File: src/rtl/mem_pkg.sv
`default_nettype none
// ============================================================================
// Module   : mem_pkg
// Brief    : Shared types and constants for the memory_phase pipeline stage:
//            FSM state encoding and load/store size codes (funct3).
// Revision : 1.0 - initial release
// ============================================================================
package mem_pkg;

  // Transaction FSM states
  typedef enum logic [1:0] {
    IDLE = 2'd0,
    REQ  = 2'd1,
    RESP = 2'd2
  } state_e;

  // Access size / sign codes carried in funct3
  localparam logic [2:0] F3_B  = 3'b000;
  localparam logic [2:0] F3_H  = 3'b001;
  localparam logic [2:0] F3_W  = 3'b010;
  localparam logic [2:0] F3_BU = 3'b100;
  localparam logic [2:0] F3_HU = 3'b101;

  // Unused size codes (011/110/111) behave as a full word access
  function automatic logic [2:0] norm_funct3(input logic [2:0] f3);
    logic [2:0] r;
    case (f3)
      F3_B, F3_H, F3_BU, F3_HU: r = f3;
      default:                  r = F3_W;
    endcase
    return r;
  endfunction

endpackage : mem_pkg
`default_nettype wire

File: src/rtl/mem_align.sv
`default_nettype none
// ============================================================================
// Module   : mem_align
// Brief    : Purely combinational lane logic for memory_phase: alignment
//            check of an incoming access, store byte-enable / data lane
//            replication, and load byte/half extraction with extension.
//            All funct3 inputs are expected already normalised.
// Revision : 1.0 - initial release
// ============================================================================
module mem_align
  import mem_pkg::*;
(
  input  logic [1:0]  i_chk_addr_lo,
  input  logic [2:0]  i_chk_funct3,
  output logic        o_misaligned,
  input  logic [1:0]  i_addr_lo,
  input  logic [2:0]  i_funct3,
  input  logic [31:0] i_store_data,
  output logic [3:0]  o_mask,
  output logic [31:0] o_wdata,
  input  logic [31:0] i_load_word,
  output logic [31:0] o_load_data
);

  logic [7:0]  w_byte;
  logic [15:0] w_half;

  // Word accesses need a 4-byte aligned address, halves a 2-byte one
  always_comb begin
    o_misaligned = 1'b0;
    case (i_chk_funct3)
      F3_W:        o_misaligned = (i_chk_addr_lo != 2'b00);
      F3_H, F3_HU: o_misaligned = i_chk_addr_lo[0];
      default:     o_misaligned = 1'b0;
    endcase
  end

  // Replicate store data across all lanes; the mask selects the real bytes
  always_comb begin
    o_mask  = 4'hF;
    o_wdata = i_store_data;
    case (i_funct3)
      F3_B, F3_BU: begin
        o_mask  = 4'b0001 << i_addr_lo;
        o_wdata = {4{i_store_data[7:0]}};
      end
      F3_H, F3_HU: begin
        o_mask  = 4'b0011 << i_addr_lo;
        o_wdata = {2{i_store_data[15:0]}};
      end
      default: begin
        o_mask  = 4'hF;
        o_wdata = i_store_data;
      end
    endcase
  end

  // Pick the addressed byte/half out of the returned word and extend it
  always_comb begin
    w_byte = i_load_word[7:0];
    case (i_addr_lo)
      2'd0:    w_byte = i_load_word[7:0];
      2'd1:    w_byte = i_load_word[15:8];
      2'd2:    w_byte = i_load_word[23:16];
      default: w_byte = i_load_word[31:24];
    endcase
    w_half = i_addr_lo[1] ? i_load_word[31:16] : i_load_word[15:0];
    case (i_funct3)
      F3_B:    o_load_data = {{24{w_byte[7]}}, w_byte};
      F3_BU:   o_load_data = {24'd0, w_byte};
      F3_H:    o_load_data = {{16{w_half[15]}}, w_half};
      F3_HU:   o_load_data = {16'd0, w_half};
      default: o_load_data = i_load_word;
    endcase
  end

endmodule : mem_align
`default_nettype wire

File: src/rtl/memory_phase.sv
`default_nettype none
// ============================================================================
// Module   : memory_phase
// Brief    : Pipeline stage after execute. Passes ALU results through with
//            one cycle of latency, or performs a load/store over a
//            req/gnt/rvalid handshake while stalling upstream, then emits a
//            registered write-back bundle. Accesses that stay in flight for
//            RESP_TIMEOUT cycles are aborted.
// Revision : 1.0 - initial release
// ============================================================================
module memory_phase
  import mem_pkg::*;
#(
  parameter int unsigned RESP_TIMEOUT = 16,
  parameter int unsigned CNT_W        = 5
) (
  input  logic        i_clk,
  input  logic        i_rst_n,
  input  logic        i_valid,
  output logic        o_stall,
  input  logic [31:0] i_result,
  input  logic [31:0] i_rs2_rdata,
  input  logic        i_mem_read,
  input  logic        i_mem_write,
  input  logic [2:0]  i_funct3,
  input  logic [4:0]  i_rd,
  input  logic        i_reg_write,
  output logic        o_dmem_req,
  output logic        o_dmem_we,
  output logic [31:0] o_dmem_addr,
  output logic [31:0] o_dmem_wdata,
  output logic [3:0]  o_dmem_mask,
  input  logic        i_dmem_gnt,
  input  logic        i_dmem_rvalid,
  input  logic [31:0] i_dmem_rdata,
  output logic        o_wb_valid,
  output logic [31:0] o_wb_data,
  output logic [4:0]  o_wb_rd,
  output logic        o_wb_reg_write,
  output logic        o_misaligned,
  output logic        o_timeout
);

  localparam logic [CNT_W-1:0] C_CNT_LAST = CNT_W'(RESP_TIMEOUT - 1);

  state_e           state_q,      state_d;
  logic [CNT_W-1:0] cnt_q,        cnt_d;
  logic [31:0]      addr_q,       addr_d;
  logic [31:0]      sdata_q,      sdata_d;
  logic [2:0]       funct3_q,     funct3_d;
  logic [4:0]       rd_q,         rd_d;
  logic             reg_write_q,  reg_write_d;
  logic             we_q,         we_d;
  logic             wb_valid_q,   wb_valid_d;
  logic [31:0]      wb_data_q,    wb_data_d;
  logic [4:0]       wb_rd_q,      wb_rd_d;
  logic             wb_rw_q,      wb_rw_d;
  logic             misaligned_q, misaligned_d;
  logic             timeout_q,    timeout_d;

  logic [2:0]  w_f3n;
  logic        w_is_mem;
  logic        w_misaligned;
  logic        w_expire;
  logic        w_in_req;
  logic [3:0]  w_mask;
  logic [31:0] w_wdata;
  logic [31:0] w_load_data;

  assign w_f3n    = norm_funct3(i_funct3);
  assign w_is_mem = i_mem_read | i_mem_write;
  assign w_expire = (cnt_q == C_CNT_LAST);
  assign w_in_req = (state_q == REQ);

  mem_align u_align (
    .i_chk_addr_lo (i_result[1:0]),
    .i_chk_funct3  (w_f3n),
    .o_misaligned  (w_misaligned),
    .i_addr_lo     (addr_q[1:0]),
    .i_funct3      (funct3_q),
    .i_store_data  (sdata_q),
    .o_mask        (w_mask),
    .o_wdata       (w_wdata),
    .i_load_word   (i_dmem_rdata),
    .o_load_data   (w_load_data)
  );

  // Next-state, transaction latching and write-back bundle generation
  always_comb begin
    state_d      = state_q;
    cnt_d        = cnt_q;
    addr_d       = addr_q;
    sdata_d      = sdata_q;
    funct3_d     = funct3_q;
    rd_d         = rd_q;
    reg_write_d  = reg_write_q;
    we_d         = we_q;
    wb_valid_d   = 1'b0;
    wb_data_d    = wb_data_q;
    wb_rd_d      = wb_rd_q;
    wb_rw_d      = wb_rw_q;
    misaligned_d = 1'b0;
    timeout_d    = 1'b0;

    case (state_q)
      IDLE: begin
        if (i_valid && !w_is_mem) begin
          wb_valid_d = 1'b1;
          wb_data_d  = i_result;
          wb_rd_d    = i_rd;
          wb_rw_d    = i_reg_write;
        end else if (i_valid) begin
          addr_d      = i_result;
          sdata_d     = i_rs2_rdata;
          funct3_d    = w_f3n;
          rd_d        = i_rd;
          reg_write_d = i_reg_write;
          // A store takes priority when both load and store are flagged
          we_d        = i_mem_write;
          if (w_misaligned) begin
            wb_valid_d   = 1'b1;
            misaligned_d = 1'b1;
            wb_data_d    = 32'd0;
            wb_rd_d      = i_rd;
            wb_rw_d      = 1'b0;
          end else begin
            state_d = REQ;
            cnt_d   = '0;
          end
        end
      end

      REQ: begin
        cnt_d = cnt_q + CNT_W'(1);
        if (i_dmem_gnt && we_q) begin
          wb_valid_d = 1'b1;
          wb_data_d  = 32'd0;
          wb_rd_d    = rd_q;
          wb_rw_d    = 1'b0;
          state_d    = IDLE;
        end else if (w_expire) begin
          // A load grant on the last cycle still leaves the data outstanding
          wb_valid_d = 1'b1;
          timeout_d  = 1'b1;
          wb_data_d  = 32'd0;
          wb_rd_d    = rd_q;
          wb_rw_d    = 1'b0;
          state_d    = IDLE;
        end else if (i_dmem_gnt) begin
          state_d = RESP;
        end
      end

      RESP: begin
        cnt_d = cnt_q + CNT_W'(1);
        if (i_dmem_rvalid) begin
          wb_valid_d = 1'b1;
          wb_data_d  = w_load_data;
          wb_rd_d    = rd_q;
          wb_rw_d    = reg_write_q;
          state_d    = IDLE;
        end else if (w_expire) begin
          wb_valid_d = 1'b1;
          timeout_d  = 1'b1;
          wb_data_d  = 32'd0;
          wb_rd_d    = rd_q;
          wb_rw_d    = 1'b0;
          state_d    = IDLE;
        end
      end

      default: state_d = IDLE;
    endcase
  end

  // State and datapath registers; reset abandons any open transaction
  always_ff @(posedge i_clk or negedge i_rst_n) begin
    if (!i_rst_n) begin
      state_q      <= IDLE;
      cnt_q        <= '0;
      addr_q       <= 32'd0;
      sdata_q      <= 32'd0;
      funct3_q     <= 3'd0;
      rd_q         <= 5'd0;
      reg_write_q  <= 1'b0;
      we_q         <= 1'b0;
      wb_valid_q   <= 1'b0;
      wb_data_q    <= 32'd0;
      wb_rd_q      <= 5'd0;
      wb_rw_q      <= 1'b0;
      misaligned_q <= 1'b0;
      timeout_q    <= 1'b0;
    end else begin
      state_q      <= state_d;
      cnt_q        <= cnt_d;
      addr_q       <= addr_d;
      sdata_q      <= sdata_d;
      funct3_q     <= funct3_d;
      rd_q         <= rd_d;
      reg_write_q  <= reg_write_d;
      we_q         <= we_d;
      wb_valid_q   <= wb_valid_d;
      wb_data_q    <= wb_data_d;
      wb_rd_q      <= wb_rd_d;
      wb_rw_q      <= wb_rw_d;
      misaligned_q <= misaligned_d;
      timeout_q    <= timeout_d;
    end
  end

  // Memory request is driven only in REQ so every field reads zero otherwise
  always_comb begin
    o_stall      = (state_q != IDLE);
    o_dmem_req   = w_in_req;
    o_dmem_we    = w_in_req & we_q;
    o_dmem_addr  = w_in_req ? {addr_q[31:2], 2'b00} : 32'd0;
    o_dmem_wdata = w_in_req ? w_wdata : 32'd0;
    o_dmem_mask  = w_in_req ? w_mask : 4'd0;
  end

  assign o_wb_valid     = wb_valid_q;
  assign o_wb_data      = wb_data_q;
  assign o_wb_rd        = wb_rd_q;
  assign o_wb_reg_write = wb_rw_q;
  assign o_misaligned   = misaligned_q;
  assign o_timeout      = timeout_q;

endmodule : memory_phase
`default_nettype wire
File: config.mk
export PLATFORM = ihp-sg13g2
export DESIGN_NAME = memory_phase
export DESIGN_NICKNAME = d
export VERILOG_FILES = /design/src/rtl/mem_pkg.sv /design/src/rtl/mem_align.sv /design/src/rtl/memory_phase.sv
export SDC_FILE = /design/constraint.sdc
export NUM_CORES = 1
export LEC_CHECK = 0
export BUFFER_PORTS_ARGS = -buffer_cell sg13g2_buf_4
export CELL_PAD_IN_SITES_DETAIL_PLACEMENT = 0
export CELL_PAD_IN_SITES_GLOBAL_PLACEMENT = 1
export CORE_MARGIN = 22
export CORE_UTILIZATION = 41
export DETAILED_ROUTE_END_ITERATION = 16
export PLACE_DENSITY = 0.91
export RECOVER_POWER = 50
export SLEW_MARGIN = 20
export SYNTH_ARGS = -nofsm -noshare
export SYNTH_HDL_FRONTEND = slang
export SYNTH_SLANG_ARGS = --single-unit
File: constraint.sdc
create_clock -name i_clk -period 1.4 [get_ports i_clk]
set_input_delay 0.14 -clock i_clk [delete_from_list [all_inputs] [get_ports i_clk]]
set_output_delay 0.14 -clock i_clk [all_outputs]
set_load 0.05 [all_outputs]
# Word level (Yosys, flattened, before mapping)
# Cells that the tools add are included.
# word_totals
wordCells	117
in_bits	112
register_bits	122
# op_classes
shifts	2
n_eq_ne	21
bitwise	3
n_reduce_logical	20
addsub	1
mux	56
# ops
cell	n
32-bit 2-to-1 mux	8
32-bit one-hot mux with 4 select lines	1
32-bit one-hot mux with 3 select lines	1
32-bit one-hot mux with 2 select lines	1
5-bit 2-to-1 mux	9
8-bit one-hot mux with 3 select lines	1
1-bit 2-to-1 mux	16
16-bit 2-to-1 mux	1
2-bit 2-to-1 mux	8
3-bit == test, second input constant	5
5-bit one-hot mux with 3 select lines	1
5-bit one-hot mux with 2 select lines	1
3-bit by 1-bit == test with 1-bit output, second input constant	3
4-bit one-hot mux with 2 select lines	1
2-bit OR reduction	4
3-bit logical NOT	2
2-bit != test, second input constant	3
3-bit != test, second input constant	2
1-bit one-hot mux with 3 select lines	2
2-bit one-hot mux with 3 select lines	1
3-bit AND reduction	2
2-bit nonzero test	3
5-bit by 1-bit adder with 5-bit output, second input constant	1
5-bit by 4-bit == test with 1-bit output, second input constant	1
20 further kinds	25

# Longest topological paths before layout
# Gate-level depths: netlist of the first run.
# logic_depth
depth_word	10
depth_mapped	8
mapped_depth_nobuf	5

# Hierarchy
# From an unflattened synthesis of the first run, not the netlist that was laid out.
# hier_totals
hier_cells	698
area_unflattened_um2	12390.4
# by_module_without_submodules
mod	area_each_um2	instances	cells_per_inst
memory_phase	10146.5	1	476
mem_align	2243.9	1	222

# Least setup slack after synthesis of the first run
# OpenSTA, ideal clock, no wires.
# synth_timing
path_type	reg2out
start	register funct3_q[1]
end	output port o_dmem_mask[3]
arrival_time_ns	1.227
path_stages_with_launch	6
n_path_buf	3
slack_ns	0.033
cell_sequence	dfrbpq_1 -> buf_1 -> buf_1 -> buf_1 -> nor2_1 -> nor3_1
# synth_via
elab_chain_len	4
word_cells_on_any_way	8
# synth_rtl
element	line	rtl
start, declared	memory_phase.sv:50	logic [2:0] funct3_q, funct3_d;
start signal, assigned	memory_phase.sv:198	funct3_q <= funct3_d;
3-bit by 1-bit == test with 1-bit output, or another cell as far along	mem_align.sv:42	case (i_funct3)
2-bit OR reduction	mem_align.sv:42	
4-bit one-hot mux with 2 select lines (*)	mem_align.sv:42	
4-bit 2-to-1 mux (*)	memory_phase.sv:218	o_dmem_mask = w_in_req ? w_mask : 4'd0;
end, declared	memory_phase.sv:32	output logic [3:0] o_dmem_mask,
# Mark *: on every way between the ends. The rest lies on a longest branch, timed or not.

# Final worst setup path of the first run
# layout_timing
start	register state_q[1]
end	output port o_dmem_addr[22]
# layout_via
elab_chain_len	2
# layout_rtl
element	line	rtl
start, declared	memory_phase.sv:46	state_e state_q, state_d;
start signal, assigned	memory_phase.sv:194	state_q <= state_d;
2-bit by 1-bit == test with 1-bit output	memory_phase.sv:73	assign w_in_req = (state_q == REQ);
32-bit 2-to-1 mux	memory_phase.sv:216	o_dmem_addr = w_in_req ? {addr_q[31:2], 2'b00} : 32'd0;
end, declared	memory_phase.sv:30	output logic [31:0] o_dmem_addr,
# No other way between the ends.

==> results.md, run 1 <==
* Port Buffer Count at 221
* Logic pwr share at 29.1%
* I/O pins at ~220
* Power per cell area at about 840 mW/mm^2
* FF+latch area at 0.005984 sq mm
* Most frequent cell after synthesis: dfrbpq_1
* Estimated wirelength of the detail-placed design at between 20 and 30 mm
* Initial Utilization at 41.29%
* Leak pwr at roughly 850 nW
* Post-synth top area share at approximately 50%
* Top post-synthesis cells by area: dfrbpq_1 (50%), mux2_1 (11%), nand2_1 (5.1%), o21ai_1 (4.8%), a22oi_1 (4.4%)
* Core area at 0.02907 sq mm
* CTS Buf Count at between 40 and 50
* Ys flop type: dfrbpq_1
* Largest net degree at the start of global routing at 17
* Final worst-path setup slack at roughly 0.037 ns
* Failing checks: max-fanout violations
* R2R depth at 8
* Final core utilization at 64.73%
* CP Launch Point: state_q[1]
* Final instance area at ~0.019 sq mm
* CTS H-Tree Depth at 5
* Inserted Diodes at 0
* Post-Syn Area at roughly 0.012 sq mm
* Die Width at 215.1 um
* Max-fanout violation count at 1
* Tmin final at between 1 and 1.5 ns
* Synth-to-layout area growth at 56.75%
* All-layer global routing usage at about a tenth
* Critical R2R Capture: o_wb_data[21]
* Critical Path Start Type: register
* Max Cap Viol at 0
* Post-synth top area cell: dfrbpq_1
* Crit path max fanout at 8
* R2R Path Start: state_q[0]
* Distinct cell type count after synthesis at 28
* WL/cell at approximately 32 um
* Crit path to: o_dmem_addr[22]
* TNS Setup at 0 ns
* N_taps at 0
* Critical path endpoint category: output port
* Sequential share of power at 40.5%
* Routed vias/inst at about 6
* Run status: finished, violations left
* Number of global-route vias before repair at 7165
* CTS Sinks at 122
* Internal power at between 0.01 and 0.015 W
* Synth warn at 1
* Clk pwr share at a little under a third
* Min-delay worst type: in -> reg
* R2R setup slack at 0.09 ns
* NetSw at 0.004461 W
* Synth Register Bits at between 100 and 150
* Clock latency on the worst-skew pair at about 0.37 ns
* Slew headroom at a little under nine tenths
* Post-route DRC at 0
* Mean Syn Cell Area at between 15 and 20 sq um
* DRT Pass-1 Iters at 4
* Fill count at 1364
* Sequential share of the synthesized area at roughly half
* Vias at 6799
* Root Buffer: buf_8
* GRT overflow at 0
* Fmax at 0.7336 GHz
* Initial antenna violation count at 0
* Clock Skew at approximately 0.011 ns
* Synth cell count leaders: dfrbpq_1 (122), nand2_1 (85), mux2_1 (75)
* Die Y-Extent at 215.1 um
* Max IR drop VDD at roughly 17 mV
* DRT iter0 DRCs at 298
* WHS at around 0.047 ns
* Clock buffer depth at 3
* CTS tree: done
* Placed cell area at between 0.015 and 0.02 sq mm
* Multi-input gate area at ~0.0054 sq mm
* Final Hold Fails at 0
* Pre-CTS WS at -0.02867 ns
* Actual slew at the worst max-slew pin at ~0.37 ns
* Crit path DAT at ~1.2 ns
* WL final at between 30 and 40 mm
* Part of the cycle the worst path needs at a little over nine tenths
* Nets@finish at 1244
* Placer Congestion at ~0.57
* Sw Share at approximately 28%
* Slew Viols, Final at 0
* First-pass GRT wire length at about 53 mm
* Clock slew at reported path FFs at around 0.020 ns
* Final setup violation count at 0
* Remaining antenna violation count at 0
* CP Class: reg -> out
* RSZ-0062 raised after global routing: true
* Syn Inst Count at 725
* CP required at between 1 and 1.5 ns
* Share of layout cells above drive strength 1 at 27.29%
* Row count at between 40 and 50
* Total Die Area at 0.04627 sq mm
[timing repair]
| item | CTS | global route |
|---|---|---|
| setup endpoints to repair | 58 | 64 |
| gates resized for setup | 32 | 71 |
| pin swaps | 0 | 5 |
| setup buffers | 0 | 3 |
| hold buffers | 75 | 0 |
| hold endpoints to repair | 103 | 0 |
[layout by cell type (no fill, tap or decap), types with 4 or more instances in the layout]
| cell type | instances |
|---|---|
| inv_1 | 37 |
| nor2_1 | 14 |
| a21oi_1 | 38 |
| nor2b_1 | 19 |
| nand3_1 | 31 |
| nor2_2 | 12 |
| nand2_1 | 85 |
| dfrbpq_2 | 4 |
| dfrbpq_1 | 118 |
| nand4_1 | 10 |
| a221oi_1 | 8 |
| buf_4 | 158 |
| buf_1 | 122 |
| buf_2 | 14 |
| a22oi_1 | 49 |
| dlygate4sd3_1 | 75 |
| nand2b_1 | 18 |
| buf_8 | 82 |
| o21ai_1 | 64 |
| buf_16 | 16 |
| and2_1 | 47 |
| a21oi_2 | 15 |
| mux2_1 | 75 |
[registers in the layout (all words and copies together), names as in the netlist, 2 cells and up]
| name | cells |
|---|---|
| sdata_q | 32 |
| state_q | 2 |
| cnt_q | 5 |
| funct3_q | 3 |
| o_wb_data | 32 |
| addr_q | 32 |
| o_wb_rd | 5 |
| rd_q | 5 |
[metal layers]
layer   GRT usage (%)  up-vias  wire (um)
Metal1              -     3430          -
Metal3          16.76      169      16430
Metal5              0        -          0
Metal2          24.89     3200      18840
Metal4         0.4987        0       1267
[how the worst min path moves through the flow]
stage,depth (start not counted),slack (ns),end,startpoint
after floorplan,0,0.24,addr_q[0],i_rst_n
after global placement,2,0.29,o_wb_reg_write,o_wb_reg_write
after detailed placement,2,0.29,o_wb_reg_write,o_wb_reg_write
after CTS,4,0.03,state_q[0],i_dmem_gnt
after global routing,4,0.04,state_q[0],i_dmem_gnt
final,4,0.05,state_q[0],i_dmem_gnt
[power by group through the flow]
stage	logic, W	clock network (W)	registers, W
2_1_floorplan	0.00228	0	0.00669
3_3_place_gp	0.00419	0	0.00639
3_5_place_dp	0.00423	0	0.00641
4_1_cts	0.00447	0.00481	0.00640
5_1_grt	0.00491	0.00498	0.00647
6_report	0.00460	0.00480	0.00639
[layout make-up]
type	count	share of cell area, %
Sequential cell	122	31.81
Timing Repair Buffer	418	30.22
Multi-Input combinational cell	505	28.69
Clock buffer	49	7.995
Inverter	34	1.032
Clock inverter	6	0.1736
Tie cell	2	0.07715
[cell families (layout without fill, tap and decap cells)]
family	Yosys count	in the layout	synth area share, %
and+or+nand+nor	252	252	17.93
AOI/OAI and AO/OA	177	177	14.56
DFF	122	122	49.80
buffers and inverters	97	507	6.184
muxes	75	75	11.34
other	1	2	0.06048
xor gates and xnor gates	1	1	0.1210
[worst max-delay path, cell delays in order, from the launching register on]
cell      delay [ns]
dfrbpq_2        0.20
nand2b_2        0.13
inv_2           0.06
buf_8           0.10
buf_4           0.11
and2_1          0.11
buf_4           0.14
[through the flow]
stage / power (W) / std cells
CTS: 0.01567 / 1133
floorplan: 0.008969 / 726
detailed placement: 0.01064 / 1003
global route: 0.01636 / 1136
finish: 0.01578 / 1136
global placement: 0.01058 / 1001
No activity file was read; power rests on OpenSTA's default activity.
==> run 2, diff against run 1 <==
--- a/config.mk
+++ b/config.mk
@@ -8,10 +8,12 @@
 export BUFFER_PORTS_ARGS = -buffer_cell sg13g2_buf_4
 export CELL_PAD_IN_SITES_DETAIL_PLACEMENT = 0
 export CELL_PAD_IN_SITES_GLOBAL_PLACEMENT = 1
+export CORE_ASPECT_RATIO = 1.4
 export CORE_MARGIN = 22
-export CORE_UTILIZATION = 41
+export CORE_UTILIZATION = 42
+export CTS_BUF_LIST = sg13g2_buf_2 sg13g2_buf_4 sg13g2_buf_8
 export DETAILED_ROUTE_END_ITERATION = 16
-export PLACE_DENSITY = 0.91
+export PLACE_DENSITY = 0.93
 export RECOVER_POWER = 50
 export SLEW_MARGIN = 20
 export SYNTH_ARGS = -nofsm -noshare
==> run 2 against run 1 <==
Net effect: the flow still finishes with violations (max-fanout violations); setup slack better by 0.025 ns; final cell count shrank 7.6%; count of clock-buffer cells in the layout unchanged; power is 8.9% lower; register-to-register slack improved by 0.02 ns; routed wire length shrank 7.3%; hold slack got worse by 0.033 ns; cell area down 11%; clock skew fell by 0.0023 ns; sequential cell count unchanged; non-clock buffer count is 86 lower; global-route usage decreased by 0.52 points; largest power group unchanged; highest routed layer unchanged.
==> results.md, run 2 (synthesized netlist as in run 1, its figures left out) <==
* CTS tree: done
* All-layer global routing usage at 9.783% (-0.52 points)
* CP required at 1.26 ns (about the same)
* Remaining antenna violation count at 0 (unchanged)
* Placed cell area at 0.01557 sq mm (-1.1%)
* Placer Congestion at 0.5431 (-4.7%)
* Max Cap Viol at 0 (unchanged)
* DRT Pass-1 Iters at 5 (+1)
* Final Hold Fails at 0 (unchanged)
* WL final at 33.86 mm (-7.3%)
* Final instance area at 0.01675 sq mm (-11%)
* Estimated wirelength of the detail-placed design at 27.41 mm (+0.74%)
* Tmin final at 1.338 ns (-0.02544 ns)
* Share of layout cells above drive strength 1 at 27.52% (+0.24 points)
* Clock slew at reported path FFs at 0.03 ns (about the same)
* Crit path DAT at 1.20 ns (-0.02 ns)
* First-pass GRT wire length at 48.28 mm (-8.3%)
* Actual slew at the worst max-slew pin at 0.3759 ns (+0.008023 ns)
* GRT overflow at 0 (unchanged)
* Clock buffer depth at 3 (unchanged)
* Final worst-path setup slack at 0.06227 ns (+0.02544 ns)
* Fmax at 0.7475 GHz (+1.9%)
* Fill count at 1485 (+8.9%)
* Critical Path Slowest Stage Cell: dfrbpq_1
* CTS Sinks at 122 (unchanged)
* CTS H-Tree Depth at 5 (unchanged)
* Initial Utilization at 42.83% (+1.5 points)
* Total Die Area at 0.04560 sq mm (-1.4%)
* Most common cell after layout, fill and taps aside: buf_4
* CP Class: reg -> out
* DRT iter0 DRCs at 336 (+13%)
* Crit path largest cell delay at 0.24 ns (+0.04 ns)
* Multi-input gate area at 0.005351 sq mm (-0.87%)
* Part of the cycle the worst path needs at 95.55% (-1.8 points)
* Clock Skew at 0.009001 ns (-0.002337 ns)
* RSZ-0062 raised after global routing: true
* Post-route DRC at 0 (unchanged)
* Run status: finished, violations left
* Tot Pwr at 0.01437 W (-8.9%)
* Critical Path Start Type: register
* I/O pins at 224 (unchanged)
* Buf/Inv on CP at 4 (unchanged)
* Failing checks: max-fanout violations
* Cell chain of the critical path: buf_4 -> buf_2 -> buf_2 -> nand2b_1 -> a21oi_2 -> buf_8
* Inst Count DP at 994 (-0.90%)
* Slew headroom at 85.01% (-0.32 points)
* N_taps at 0 (unchanged)
* Port Buffer Count at 221 (unchanged)
* Nets@finish at 1158 (-6.9%)
* Inserted Diodes at 0 (unchanged)
* Final setup violation count at 0 (unchanged)
* Largest net degree at the start of global routing at 17 (unchanged)
* Pre-CTS WS at 0.1286 ns (+0.1573 ns)
* Crit path max fanout at 8 (unchanged)
* Finished Layout Cells at 1050 (-7.6%)
* Root Buffer: buf_8
* Die Width at 186.9 um (-13%)
* CP most frequent cell: buf_2
* Number of global-route vias before repair at 6370 (-11%)
* Most frequent cells in the layout: buf_4 (175), dfrbpq_1 (119), buf_1 (118)
* Min-delay worst type: in -> reg
* FF+latch area at 0.005982 sq mm (about the same)
* Power per cell area at 858.1 mW/mm^2 (+2.3%)
* Die Y-Extent at 244.0 um (+13%)
* Row count at 52 (+16%)
* Max IR drop VDD at 17.33 mV (+3.9%)
* Critical path endpoint category: output port
* WL/cell at 32.25 um (+0.27%)
* Leak pwr at 842.7 nW (-0.81%)
* Crit path max-delay family: buffers and inverters
* Max-fanout violation count at 1 (unchanged)
* Vias at 6326 (-7.0%)
* Slew Viols, Final at 0 (unchanged)
* Synth-to-layout area growth at 39.56%
* Initial antenna violation count at 0 (unchanged)
* Routed vias/inst at 6.025 (+0.66%)
* CTS Buf Count at 49 (unchanged)
* Core area at 0.02802 sq mm (-3.6%)
* WHS at 0.01339 ns (-0.03323 ns)
* Clock latency on the worst-skew pair at 0.30 ns (-0.07 ns)
## run 2: final timing paths
path	startpoint	endpoint	slack (ns)	cells past startpoint
setup / recovery	funct3_q[1]	o_dmem_wdata[23]	0.06	6
hold / removal	i_funct3[2]	funct3_q[2]	0.01	3
setup reg to reg	funct3_q[1]	o_wb_data[10]	0.11	6
hold reg to reg	o_wb_data[16]	o_wb_data[16]	0.29	2
max in group asynchronous	i_rst_n	sdata_q[5]	0.66	3
min in group asynchronous	i_rst_n	addr_q[6]	0.17	1
## run 2: what timing repair did
action,in CTS,in global routing
setup buffers,1,0
gates cloned,0,0
endpoints found under the setup margin,46,57
hold buffers,0,0
gates resized for setup,17,44
## run 2: stage by stage
step                      util, %   TNS (ns)
after floorplan                 -          0
after global placement      55.56          0
after detailed placement    55.56          0
after CTS                   60.00  -0.001834
after global routing        59.78   -0.08455
final                       59.78          0
## run 2: worst register-to-register path: stages (launching register included)
cell and delay (ns):
dfrbpq_1 0.22, nor3_1 0.27, nand3_1 0.28, buf_2 0.18
nand4_1 0.08, a22oi_1 0.08, o21ai_1 0.05
## run 2: where the power goes
part	switching [W]	internal (W)	total [W]
sequential	0.000414	0.00595	0.00636
combinational	0.00251	0.00169	0.00420
clock	0.00124	0.00257	0.00381
## run 2: cell type report
type                    count  share of cell area [%]
inverters                  34                   1.127
repair buffers            332                   24.04
tie cells                   2                 0.08666
flip-flops and latches    122                   35.71
clock buffers              49                   6.900
clock inverters             6                  0.1950
multi-input cells         505                   31.94
## run 2: layer usage
metal / up-vias / GRT usage (%) / routed length [um]
Metal3: 178 / 13.95 / 13700
Metal1: 3261 / - / -
Metal2: 2887 / 26.23 / 18870
Metal5: - / 0 / 0
Metal4: 0 / 0.3267 / 1293
==> run 3, diff against run 2 <==
--- a/config.mk
+++ b/config.mk
@@ -13,6 +13,7 @@
 export CORE_UTILIZATION = 42
 export CTS_BUF_LIST = sg13g2_buf_2 sg13g2_buf_4 sg13g2_buf_8
 export DETAILED_ROUTE_END_ITERATION = 16
+export HOLD_SLACK_MARGIN = 0.02
 export PLACE_DENSITY = 0.93
 export RECOVER_POWER = 50
 export SLEW_MARGIN = 20
==> run 3 against run 2 <==
Net effect: die area did not move; setup slack got worse by 0.019 ns; maximum frequency is 1.4% lower; sequential power barely moved; the run still ends with max-fanout violations unresolved.
==> results.md, run 3 (synthesized netlist as in run 1, its figures left out) <==
* Core area at 0.02802 sq mm (unchanged)
* First-pass GRT wire length at 48.72 mm (+0.91%)
* Max Cap Viol at 0 (unchanged)
* Estimated wirelength of the detail-placed design at 27.41 mm (unchanged)
* DRT Pass-1 Iters at 4 (-1)
* Min-delay worst type: in -> reg
* Run status: finished, violations left
* Total Die Area at 0.04560 sq mm (unchanged)
* All-layer global routing usage at 9.872% (+0.089 points)
* Critical Path Slowest Stage Cell: dfrbpq_2
* CTS tree: done
* WL final at 35.47 mm (+4.7%)
* Clock Skew at 0.008432 ns (-0.0005685 ns)
* Pre-CTS WS at 0.1286 ns (unchanged)
* Most frequent cells in the layout: buf_4 (176), dfrbpq_1 (118), buf_1 (117)
* WL/cell at 32.30 um (+0.15%)
* Clock latency on the worst-skew pair at 0.30 ns (about the same)
* CP required at 1.26 ns (about the same)
* Tmin final at 1.357 ns (+0.01920 ns)
* Number of global-route vias before repair at 6428 (+0.91%)
* Initial Utilization at 42.83% (unchanged)
* Critical Path Start Type: register
* Failing checks: max-fanout violations
* CTS Buf Count at 49 (unchanged)
* Power per cell area at 827.3 mW/mm^2 (-3.6%)
* Clock buffer depth at 3 (unchanged)
* Nets@finish at 1206 (+4.1%)
* Critical path endpoint category: output port
* CP Class: reg -> out
* Root Buffer: buf_8
* Clock slew at reported path FFs at 0.02 ns (about the same)
* Remaining antenna violation count at 0 (unchanged)
* Die Width at 186.9 um (unchanged)
* Final Hold Fails at 0 (unchanged)
* Fmax at 0.7370 GHz (-1.4%)
* Crit path DAT at 1.22 ns (+0.02 ns)
* Final setup violation count at 0 (unchanged)
* Leak pwr at 815.3 nW (-3.2%)
* TNS Setup at 0 ns (unchanged)
* Synth-to-layout area growth at 46.12%
* Final worst-path setup slack at 0.04307 ns (-0.01920 ns)
* Share of layout cells above drive strength 1 at 26.41% (-1.1 points)
* Routed vias/inst at 6.025 (about the same)
* Port Buffer Count at 221 (unchanged)
* Max IR drop VDD at 17.28 mV (-0.25%)
* CP most frequent cell: buf_4
* Die Y-Extent at 244.0 um (unchanged)
* N_taps at 0 (unchanged)
* Largest net degree at the start of global routing at 17 (unchanged)
* Tot Pwr at 0.01451 W (+0.94%)
* Row count at 52 (unchanged)
* Vias at 6615 (+4.6%)
* DRT iter0 DRCs at 391 (+16%)
* Placer Congestion at 0.5431 (unchanged)
* Initial antenna violation count at 0 (unchanged)
* CTS H-Tree Depth at 5 (unchanged)
* RSZ-0062 raised after global routing: true
* Crit path max fanout at 8 (unchanged)
* I/O pins at 224 (unchanged)
* Post-route DRC at 0 (unchanged)
* Crit path largest cell delay at 0.22 ns (-0.02 ns)
* Part of the cycle the worst path needs at 96.92% (+1.4 points)
* Slew headroom at 84.27% (-0.73 points)
* Slew Viols, Final at 0 (unchanged)
* Actual slew at the worst max-slew pin at 0.3943 ns (+0.01840 ns)
* GRT overflow at 0 (unchanged)
* Cell chain of the critical path: nand2b_2 -> buf_1 -> buf_2 -> buf_4 -> nor2_1 -> buf_4
* Most common cell after layout, fill and taps aside: buf_4
* Max-fanout violation count at 1 (unchanged)
* Inserted Diodes at 0 (unchanged)
* CTS Sinks at 122 (unchanged)
[run 3: final timing paths]
path	depth (start not counted)	from	endpoint	slack (ns)
min in group asynchronous	1	i_rst_n	addr_q[6]	0.17
worst max register to register	6	funct3_q[0]	o_wb_data[29]	0.13
max in group asynchronous	3	i_rst_n	sdata_q[5]	0.67
worst min register to register	2	o_wb_data[16]	o_wb_data[16]	0.29
worst min-delay path	3	i_rd[1]	o_wb_rd[1]	0.04
worst max-delay path	6	state_q[1]	o_dmem_wdata[25]	0.04
[run 3: per-stage QoR]
| stage | cells | hold slack [ns] | area (sq um) | utilization (%) |
|---|---|---|---|---|
| final | 1098 | 0.03828 | 17540 | 62.59 |
| after global routing | 1098 | 0.01850 | 17540 | 62.59 |
| after CTS | 1061 | 0.02028 | 16990 | 60.64 |
| after detailed placement | 994 | 0.2937 | 15570 | 55.56 |
| after global placement | 994 | 0.2862 | 15570 | 55.56 |
| after floorplan | 726 | 0.2370 | 12010 | - |
[run 3: critical path: cells and delay by family, from the launching register on]
kind                   cells  cell delay [ns]
buffers and inverters      4             0.48
AND/OR/NAND/NOR            2             0.22
flip-flops                 1             0.22
[run 3: report_power, final]
group / switching [W] / internal (W)
registers: 0.000425 / 0.00595
clock network: 0.00125 / 0.00257
logic: 0.00255 / 0.00177
[run 3: area by class of cell]
cell class	count	area, sq um
Timing Repair Buffer	380	4817
Clock buffer	49	1156
Multi-Input combinational cell	505	5345
Clock inverter	6	32.66
Tie cell	2	14.52
Inverter	34	188.7
Sequential cell	122	5984
Fill cell	1418	10480
[run 3: layer usage]
metal | wire [um] | share of wire [%] | GRT usage, % | vias up
Metal1 | - | - | - | 3353
Metal4 | 1611 | 4.5 | 0.3267 | 0
Metal2 | 19950 | 56 | 26.58 | 3074
Metal5 | 0 | 0 | 0 | -
Metal3 | 13910 | 39 | 14.00 | 188
[run 3: repair_timing]
action	4_1_cts	5_1_grt
hold endpoints to repair	11	37
setup buffers	1	0
hold buffers	11	37
gates resized for setup	17	44
setup endpoints to repair	46	57
